[src/rtl/ps2_host_tx.sv]
// Host-to-device PS/2 transmitter: request-to-send, 11-clock frame driven on device clocks,
// acknowledge check, and done/error reporting with an overall transfer timeout.
module ps2_host_tx #(
  parameter int INHIBIT_CYCLES = 5000,
  parameter int TIMEOUT_CYCLES = 750000,
  parameter int FILTER_LEN     = 8
) (
  input  logic       clk,
  input  logic       rst_n,
  input  logic [7:0] tx_data,
  input  logic       tx_start,
  input  logic       ps2_clk_in,
  input  logic       ps2_data_in,
  output logic       ps2_clk_oe,
  output logic       ps2_data_oe,
  output logic       busy,
  output logic       tx_done,
  output logic       tx_error
);

  localparam int INH_W = $clog2(INHIBIT_CYCLES + 1);
  localparam int TO_W  = $clog2(TIMEOUT_CYCLES + 1);
  localparam logic [INH_W-1:0] INH_LAST = INH_W'(INHIBIT_CYCLES - 1);
  localparam logic [TO_W-1:0]  TO_LIMIT = TO_W'(TIMEOUT_CYCLES);

  typedef enum logic [2:0] {
    S_IDLE, S_INHIBIT, S_START, S_SHIFT, S_ACK, S_WAIT_IDLE
  } state_t;

  logic                  clk_s1_q, clk_s2_q, dat_s1_q, dat_s2_q;
  logic [FILTER_LEN-1:0] filt_q;
  logic                  lvl_q, fall_q;

  state_t                state_q;
  logic [9:0]            shift_q;
  logic [3:0]            bitcnt_q;
  logic [INH_W-1:0]      inh_q;
  logic [TO_W-1:0]       to_q, to_d;
  logic                  ack_q;
  logic                  to_expired;

  // Lines idle high, so synchronizers and the deglitch filter come out of reset at 1.
  always_ff @(posedge clk or negedge rst_n) begin
    if (!rst_n) begin
      clk_s1_q <= 1'b1;
      clk_s2_q <= 1'b1;
      dat_s1_q <= 1'b1;
      dat_s2_q <= 1'b1;
      filt_q   <= '1;
      lvl_q    <= 1'b1;
      fall_q   <= 1'b0;
    end else begin
      clk_s1_q <= ps2_clk_in;
      clk_s2_q <= clk_s1_q;
      dat_s1_q <= ps2_data_in;
      dat_s2_q <= dat_s1_q;
      filt_q   <= {filt_q[FILTER_LEN-2:0], clk_s2_q};
      if (filt_q == '0) begin
        lvl_q <= 1'b0;
      end else if (filt_q == '1) begin
        lvl_q <= 1'b1;
      end
      fall_q <= lvl_q && (filt_q == '0);
    end
  end

  always_comb begin
    to_d       = to_q + 1'b1;
    to_expired = (to_d == TO_LIMIT);
  end

  always_ff @(posedge clk or negedge rst_n) begin
    if (!rst_n) begin
      state_q     <= S_IDLE;
      shift_q     <= '1;
      bitcnt_q    <= '0;
      inh_q       <= '0;
      to_q        <= '0;
      ack_q       <= 1'b1;
      ps2_clk_oe  <= 1'b0;
      ps2_data_oe <= 1'b0;
      busy        <= 1'b0;
      tx_done     <= 1'b0;
      tx_error    <= 1'b0;
    end else begin
      tx_done  <= 1'b0;
      tx_error <= 1'b0;
      case (state_q)
        S_IDLE: begin
          ps2_clk_oe  <= 1'b0;
          ps2_data_oe <= 1'b0;
          busy        <= 1'b0;
          if (tx_start) begin
            shift_q    <= {1'b1, ~^tx_data, tx_data};
            bitcnt_q   <= '0;
            inh_q      <= '0;
            busy       <= 1'b1;
            ps2_clk_oe <= 1'b1;
            state_q    <= S_INHIBIT;
          end
        end
        S_INHIBIT: begin
          if (inh_q == INH_LAST) begin
            ps2_clk_oe  <= 1'b0;
            ps2_data_oe <= 1'b1;
            to_q        <= '0;
            state_q     <= S_START;
          end else begin
            inh_q <= inh_q + 1'b1;
          end
        end
        S_START, S_SHIFT, S_ACK, S_WAIT_IDLE: begin
          to_q <= to_d;
          if (to_expired) begin
            ps2_clk_oe  <= 1'b0;
            ps2_data_oe <= 1'b0;
            busy        <= 1'b0;
            tx_error    <= 1'b1;
            state_q     <= S_IDLE;
          end else if (state_q == S_ACK) begin
            if (ack_q) begin
              busy     <= 1'b0;
              tx_error <= 1'b1;
              state_q  <= S_IDLE;
            end else begin
              state_q <= S_WAIT_IDLE;
            end
          end else if (state_q == S_WAIT_IDLE) begin
            if (lvl_q && dat_s2_q) begin
              busy    <= 1'b0;
              tx_done <= 1'b1;
              state_q <= S_IDLE;
            end
          end else if (fall_q) begin
            // Falls 1..10 put frame bits out; the 11th is the device acknowledge clock.
            if (state_q == S_SHIFT && bitcnt_q == 4'd10) begin
              ack_q   <= dat_s2_q;
              state_q <= S_ACK;
            end else begin
              ps2_data_oe <= ~shift_q[0];
              shift_q     <= {1'b1, shift_q[9:1]};
              bitcnt_q    <= bitcnt_q + 1'b1;
              state_q     <= S_SHIFT;
            end
          end
        end
        default: state_q <= S_IDLE;
      endcase
    end
  end

endmodule

[config.mk]
export PLATFORM = asap7
export DESIGN_NAME = ps2_host_tx
export DESIGN_NICKNAME = d
export VERILOG_FILES = /design/src/rtl/ps2_host_tx.sv
export SDC_FILE = /design/constraint.sdc
export NUM_CORES = 1
export LEC_CHECK = 0
export ABC_CLOCK_PERIOD_IN_PS = 900
export BUFFER_PORTS_ARGS = -buffer_cell BUFx2_ASAP7_75t_R
export CORE_ASPECT_RATIO = 0.5
export CORE_MARGIN = 1.2
export CORE_UTILIZATION = 40
export CORNER = BC
export CTS_CLUSTER_DIAMETER = 30
export DETAILED_ROUTE_END_ITERATION = 10
export HOLD_SLACK_MARGIN = 10.0
export PLACE_DENSITY_LB_ADDON = 0.08
export SETUP_SLACK_MARGIN = 15.0
export SLEW_MARGIN = 10
export SYNTH_ARGS = -nofsm -noshare
export SYNTH_HDL_FRONTEND = slang
export SYNTH_SLANG_ARGS = --single-unit
export TNS_END_PERCENT = 30
[constraint.sdc]
# times in ps, capacitances in fF
create_clock -name clk -period 900 [get_ports clk]
set_clock_uncertainty 10 [all_clocks]
set_input_delay 45 -clock clk [delete_from_list [all_inputs] [get_ports clk]]
set_output_delay 45 -clock clk [all_outputs]
set_load 2 [all_outputs]
==> run summary, run 1 <==
===============================================================================
CP required                                                              924 ps
Buffer count from post-CTS setup fixing                                       0
Clock network fraction of total power                                     48.9%
Largest net degree at the start of global routing                            57
Netlist area before placement                                          56.1 µm²
Minimum period implied by the final worst setup slack                    422 ps
Reg-to-reg slack, setup                                                  478 ps
Flop pwr share                                                            43.4%
Buffer cell driving the clock tree root                            BUFx4_ASAP7_75t_R
Final number of setup-violating endpoints                                     0
Top cell type's share of synthesized area                                 46.6%
Clock buffer count from CTS                                                   9
Slew HR                                                                   35.8%
Internal power contribution                                              127 µW
Number of warning messages in the yosys log                                   1
Initial standard-cell utilization of the core                             41.5%
Biggest area consumer among synthesized cells                      DFFASRHQNx1_ASAP7_75t_R
Fin crit share                                                            46.9%
Core Box Area                                                           135 µm²
Clock-pin transition on the worst setup and hold timing paths             18 ps
Critical path class                                                flip-flop to flip-flop
Via-per-instance ratio                                                     7.07
Total congestion overflow                                                     0
Via Count                                                                  3768
Power spent charging and discharging nets                               52.8 µW
DP Wirelength                                                            661 µm
I/O pin cnt                                                                  18
Number of iterations in the first detailed-routing pass                       2
CTS tree                                                                   done
FMAX                                                                   2370 MHz
Final non-filler cell area                                             63.0 µm²
Number of port buffers                                                       17
DRT Wirelength                                                           973 µm
Biggest fanout along the worst timing path                                   16
Resize count post-CTS                                                         0
Num Clock Sinks                                                              69
Register area share after synthesis                                       46.6%
Die span in y                                                           10.8 µm
Netlist cell types                                                           35
Critical Path AT                                                         446 ps
Average detailed-routed wire length per instance                        1.83 µm
Mean post-synth cell area                                             0.147 µm²
Final antenna-violating net count                                             0
Post-detailed-placement cell area                                      60.5 µm²
Crit path launch type                                                 flip-flop
Pwr dens                                                            2850 nW/µm²
Combinational Power Share                                                  7.6%
Total DRC errors in the routed layout                                         0
Layout overhead on the synthesized area                                   12.3%
RSZ-0062 raised after global routing                                      false
Total count of max-transition violations in the final report                  0
Nets                                                                        481
Cell types with the highest counts after synthesis                 69 x DFFASRHQNx1_ASAP7_75t_R, 40 x INVx1_ASAP7_75t_R, 29 x AND3x1_ASAP7_75t_R, 26 x AO21x1_ASAP7_75t_R, 22 x OR3x1_ASAP7_75t_R
Fraction of final layout cells sized beyond drive strength 1              23.7%
Buffer levels on the longest clock path                                       2
Largest cells by area after synthesis                              DFFASRHQNx1_ASAP7_75t_R 47%, AND3x1_ASAP7_75t_R 4.5%, AO21x1_ASAP7_75t_R 4.1%, OR3x1_ASAP7_75t_R 3.4%, OAI21x1_ASAP7_75t_R 3.3%
Number of flip-flops and latches in the synthesized netlist                  69
Die Outline Area                                                        206 µm²
Worst vdd rail ir drop                                                  1.64 mV
Via count of the first global-routing pass                                 3441
Path type of the worst min-delay path                              input pin to asynchronous set/reset pin
Number of standard-cell rows in the floorplan                                30
Net switching fraction of the power                                       29.4%
Leakage dissipation                                                   0.0319 µW
Number of DRC markers after the initial detailed-route iteration             92
Most numerous cell in the Yosys netlist                            DFFASRHQNx1_ASAP7_75t_R
CP Capture Type                                                       flip-flop
Run status                                                         finished clean
Number of diodes added for antenna fixing                                     0
GP Congestion                                                             0.573
Top FF cell, synth                                                 DFFASRHQNx1_ASAP7_75t_R
Clock network latency to the later pin of the worst-skew pair             48 ps
Fraction of registers with async set or reset after synthesis              100%
GRT Total Usage                                                           6.04%
Total negative slack                                                       0 ps
Slew at the pin closest to its max-slew limit                            205 ps
Number of hold buffers added after cts                                        9
Global-route wire length before repair                                  1590 µm
Final Hold Fails                                                              0
Synth Instances                                                             382
Number of levels in the clock H-tree                                          3
Max-Cap Viols                                                                 0
Width of the die                                                        19.1 µm
===============================================================================
sequential cells by signal, indices dropped and copies added (netlist names), 3 cells and up:
signal / count
shift_q: 9
filt_q: 8
to_q: 20
state_q: 3
inh_q: 13
bitcnt_q: 4
worst max-delay path, cell delays in order, from the launching register on:
cell	delay [ps]
DFFASRHQNx1_ASAP7_75t_R	58
OR4x1_ASAP7_75t_R	57
OR3x2_ASAP7_75t_R	44
OR4x1_ASAP7_75t_R	34
XNOR2x1_ASAP7_75t_R	20
OR5x2_ASAP7_75t_R	58
AO21x2_ASAP7_75t_R	39
NAND2x1_ASAP7_75t_R	54
AO21x1_ASAP7_75t_R	24
path summary, 6_finish.rpt:
| path | cells past startpoint | end | from |
|---|---|---|---|
| setup / recovery | 8 | bitcnt_q[3] | to_q[0] |
| max in group asynchronous | 3 | shift_q[3] | rst_n |
| hold reg to reg | 1 | filt_q[0] | clk_s2_q |
| hold / removal | 3 | to_q[6] | rst_n |
| min in group clk | 3 | ps2_clk_oe | tx_start |
| setup reg to reg | 8 | bitcnt_q[3] | to_q[0] |
final cells by class:
class	count	area [µm²]
Fill cell	711	72.2
Multi-Input combinational cell	252	26.5
Sequential cell	69	26.2
Tie cell	69	3.02
Timing Repair Buffer	27	1.98
Inverter	40	1.75
Tap cell	60	1.75
Clock buffer	12	1.50
Clock inverter	4	0.335
power by group through the flow:
stage	logic (µW)	clock network, µW	registers, µW
after floorplan	8.19	0	80.0
after global placement	12.8	0	80.2
after detailed placement	12.8	0	80.2
after CTS	13.7	89.8	78.0
after global routing	14.6	93.1	77.9
final	13.7	87.8	78.0
cell families (layout without fill, tap and decap cells):
group           Yosys count  after routing  share of synthesized area (%)
simple gates            141            141                           23.5
compound gates           93             93                           18.5
flops                    69             69                           46.6
buf+inv                  60             83                           6.06
xor+xnor                 18             18                           5.17
other cells               1             69                         0.0780
per-layer routing:
metal | track usage (%) | share of wire (%) | wire [µm]
M5 | 1.35 | 2.2 | 21
M4 | 2.43 | 6.0 | 58
M2 | 13.4 | 42 | 408
M7 | 0 | 0 | 0
M6 | 0 | 0 | 0
M3 | 12.3 | 50 | 485
stage by stage:
step                      setup slack (ps)  cells  hold WS [ps]  power [µW]  util, %
after floorplan                        565    450          9.21        88.2        -
after global routing                   465    533          13.7         186     46.6
final                                  478    533          13.6         179     46.6
after detailed placement               485    508          21.1        93.0     44.8
after CTS                              481    533          13.9         181     46.6
after global placement                 488    508          21.1        92.9     44.8
placed cells by master (no fill, tap or decap), types with 3 or more instances in the layout:
master / netlist / routed
BUFx4_ASAP7_75t_R: 0 / 9
XOR2x2_ASAP7_75t_R: 10 / 10
OAI22x1_ASAP7_75t_R: 3 / 3
OR2x2_ASAP7_75t_R: 12 / 12
OR5x1_ASAP7_75t_R: 6 / 6
INVx1_ASAP7_75t_R: 40 / 40
NAND2x1_ASAP7_75t_R: 15 / 15
OA21x2_ASAP7_75t_R: 17 / 17
AOI21x1_ASAP7_75t_R: 14 / 14
AND5x1_ASAP7_75t_R: 4 / 4
NOR3x1_ASAP7_75t_R: 4 / 4
AND2x2_ASAP7_75t_R: 14 / 14
AND4x1_ASAP7_75t_R: 4 / 4
AO32x1_ASAP7_75t_R: 6 / 6
AND3x1_ASAP7_75t_R: 29 / 29
DFFASRHQNx1_ASAP7_75t_R: 69 / 69
TIEHIx1_ASAP7_75t_R: 1 / 69
BUFx2_ASAP7_75t_R: 15 / 26
OR3x1_ASAP7_75t_R: 22 / 22
AO21x1_ASAP7_75t_R: 26 / 26
XNOR2x2_ASAP7_75t_R: 7 / 7
OAI21x1_ASAP7_75t_R: 16 / 16
OR4x1_ASAP7_75t_R: 12 / 12
OA211x2_ASAP7_75t_R: 3 / 3
NOR2x1_ASAP7_75t_R: 17 / 17
No activity file was read; power rests on OpenSTA's default activity.
==> run 2, diff against run 1 <==
- ABC_CLOCK_PERIOD_IN_PS: 900 -> 400
- clock period: 900 -> 400 ps (I/O delays scaled with it)
==> run 2 against run 1 <==
Register-to-register slack worse by 440 ps. Hold slack worse by 1.5 ps. Non-clock buffer count is 25 higher. Combinational power grew to 2.6 times the previous value. Global-route usage is 0.62 points higher. Total power is 120% higher. Sequential power is 120% higher. Critical endpoint is now shift_q[7].
==> run summary, run 2 (same netlist as run 1, synthesis figures left out) <==
===============================================================================
Run status                                                         finished clean
Clock-pin transition on the worst setup and hold timing paths             18 ps
Worst reg2reg endpoint                                               shift_q[7]
Number of cells traversed by the worst register-to-register path             10
Number of diodes added for antenna fixing                                     0
Biggest fanout along the worst timing path                                   14
Number of iterations in the first detailed-routing pass                       4
RSZ-0062 raised after global routing                                      false
Register name with the most flops                                          to_q
Crit path launch type                                                 flip-flop
Via count of the first global-routing pass                                 3628
Fraction of final layout cells sized beyond drive strength 1              27.5%
Critical path class                                                flip-flop to flip-flop
Number of levels in the clock H-tree                                          3
Reg-to-reg slack, setup                                                   34 ps
Worst r2r src                                                           to_q[0]
Busiest layer in global routing                                              M2
M3 usage                                                                  13.8%
I/O pin cnt                                                                  18
Fin crit share                                                            91.6%
Core Box Area                                                           135 µm²
Leading registers by flop count                                    to_q: 20 flops, inh_q: 13 flops, shift_q: 9 flops
FMAX                                                                   2730 MHz
DRT Wirelength                                                          1040 µm
Highest-count cells in the layout ignoring fill and taps           69 x DFFASRHQNx1_ASAP7_75t_R, 69 x TIEHIx1_ASAP7_75t_R, 44 x BUFx2_ASAP7_75t_R
CP required                                                              433 ps
Clock network latency to the later pin of the worst-skew pair             48 ps
Max-Cap Viols                                                                 0
Worst vdd rail ir drop                                                  2.22 mV
GRT Total Usage                                                           6.66%
Num Clock Sinks                                                              69
Resize count post-CTS                                                         0
Number of hold buffers added after cts                                       27
Final Hold Fails                                                              0
GP Congestion                                                             0.565
Largest net degree at the start of global routing                            35
Total DRC errors in the routed layout                                         0
Minimum period implied by the final worst setup slack                    366 ps
Via-per-instance ratio                                                     6.89
Largest register FFs                                                         20
Buffer levels on the longest clock path                                       2
Die Outline Area                                                        206 µm²
CTS tree                                                                   done
Buffer cell driving the clock tree root                            BUFx4_ASAP7_75t_R
Slew at the pin closest to its max-slew limit                            107 ps
Total count of max-transition violations in the final report                  0
DP Wirelength                                                            696 µm
Number of port buffers                                                       17
Layout overhead on the synthesized area                                   15.6%
Pwr dens                                                            6150 nW/µm²
Average detailed-routed wire length per instance                        1.87 µm
Clock buffer count from CTS                                                   9
Number of DRC markers after the initial detailed-route iteration            108
Total congestion overflow                                                     0
Buffer count from post-CTS setup fixing                                       0
CP Capture Type                                                       flip-flop
Die span in y                                                           10.8 µm
Global-route wire length before repair                                  1740 µm
Path type of the worst min-delay path                              input pin to asynchronous set/reset pin
Leakage dissipation                                                   0.0337 µW
Critical Path AT                                                         399 ps
Via Count                                                                  3842
Width of the die                                                        19.1 µm
Initial standard-cell utilization of the core                             41.5%
Fraction of M4 tracks used by global routing                              2.16%
Final non-filler cell area                                             64.8 µm²
Total negative slack                                                       0 ps
Nets                                                                        506
Routing usage on M2                                                       14.9%
Final number of setup-violating endpoints                                     0
Slew HR                                                                   66.6%
Post-detailed-placement cell area                                      61.2 µm²
Number of standard-cell rows in the floorplan                                30
Final antenna-violating net count                                             0
===============================================================================
==> run 2: changes by cell type in the layout (fill, tap and decap cells not counted) <==
| cell | previous run | this run |
|---|---|---|
| INVx5_ASAP7_75t_R | 1 | 3 |
| BUFx3_ASAP7_75t_R | 1 | 7 |
| BUFx6f_ASAP7_75t_R | 0 | 1 |
| BUFx2_ASAP7_75t_R | 26 | 44 |
| BUFx8_ASAP7_75t_R | 2 | 0 |
==> run 2: cell type report <==
cell class | instances | area [µm²]
Tap cell | 60 | 1.75
Multi-Input combinational cell | 252 | 26.5
Clock inverter | 6 | 0.539
Fill cell | 671 | 70.3
Clock buffer | 10 | 1.15
Sequential cell | 69 | 26.2
Inverter | 40 | 1.75
Timing Repair Buffer | 52 | 3.97
Tie cell | 69 | 3.02
==> run 2: critical path: stages (launching register included) <==
cell	delay, ps
DFFASRHQNx1_ASAP7_75t_R	58
OR4x1_ASAP7_75t_R	47
BUFx3_ASAP7_75t_R	25
OR4x1_ASAP7_75t_R	29
AND2x2_ASAP7_75t_R	17
OR5x1_ASAP7_75t_R	31
OR5x2_ASAP7_75t_R	42
AO21x2_ASAP7_75t_R	32
NAND2x1_ASAP7_75t_R	30
BUFx3_ASAP7_75t_R	29
AOI21x1_ASAP7_75t_R	9
==> run 2: metal layers <==
metal	up-vias	routed length, µm
M1	1480	-
M2	2173	430
M3	158	529
M4	31	59
M5	0	23
M6	0	0
M7	-	0
==> run 2: per-stage QoR <==
stage	instances	hold slack [ps]	utilization [%]	worst slack, ps	total power, µW
detailed placement	515	11.2	45.3	38.8	210
CTS	558	11.7	48.0	35.6	402
global route	558	13.1	48.0	24.5	413
global placement	515	11.1	45.3	42.7	210
floorplan	450	-15.8	-	64.7	198
finish	558	12.0	48.0	33.7	399
==> run 2: report_power, final <==
group | total, µW | leakage [µW] | internal [µW] | switching [µW]
clock | 188 | 0.00132 | 80.8 | 107
combinational | 35.5 | 0.0247 | 16.1 | 19.4
sequential | 175 | 0.00761 | 173 | 2.05
==> run 2: worst max-delay path by stage <==
stage / end / slack (ps) / cells after the start / start
5_1_grt: shift_q[8] / 24 / 10 / to_q[0]
2_1_floorplan: bitcnt_q[1] / 65 / 10 / to_q[0]
3_3_place_gp: shift_q[8] / 43 / 10 / to_q[0]
4_1_cts: shift_q[7] / 36 / 10 / to_q[0]
6_report: shift_q[7] / 34 / 10 / to_q[0]
3_5_place_dp: shift_q[5] / 39 / 10 / to_q[0]
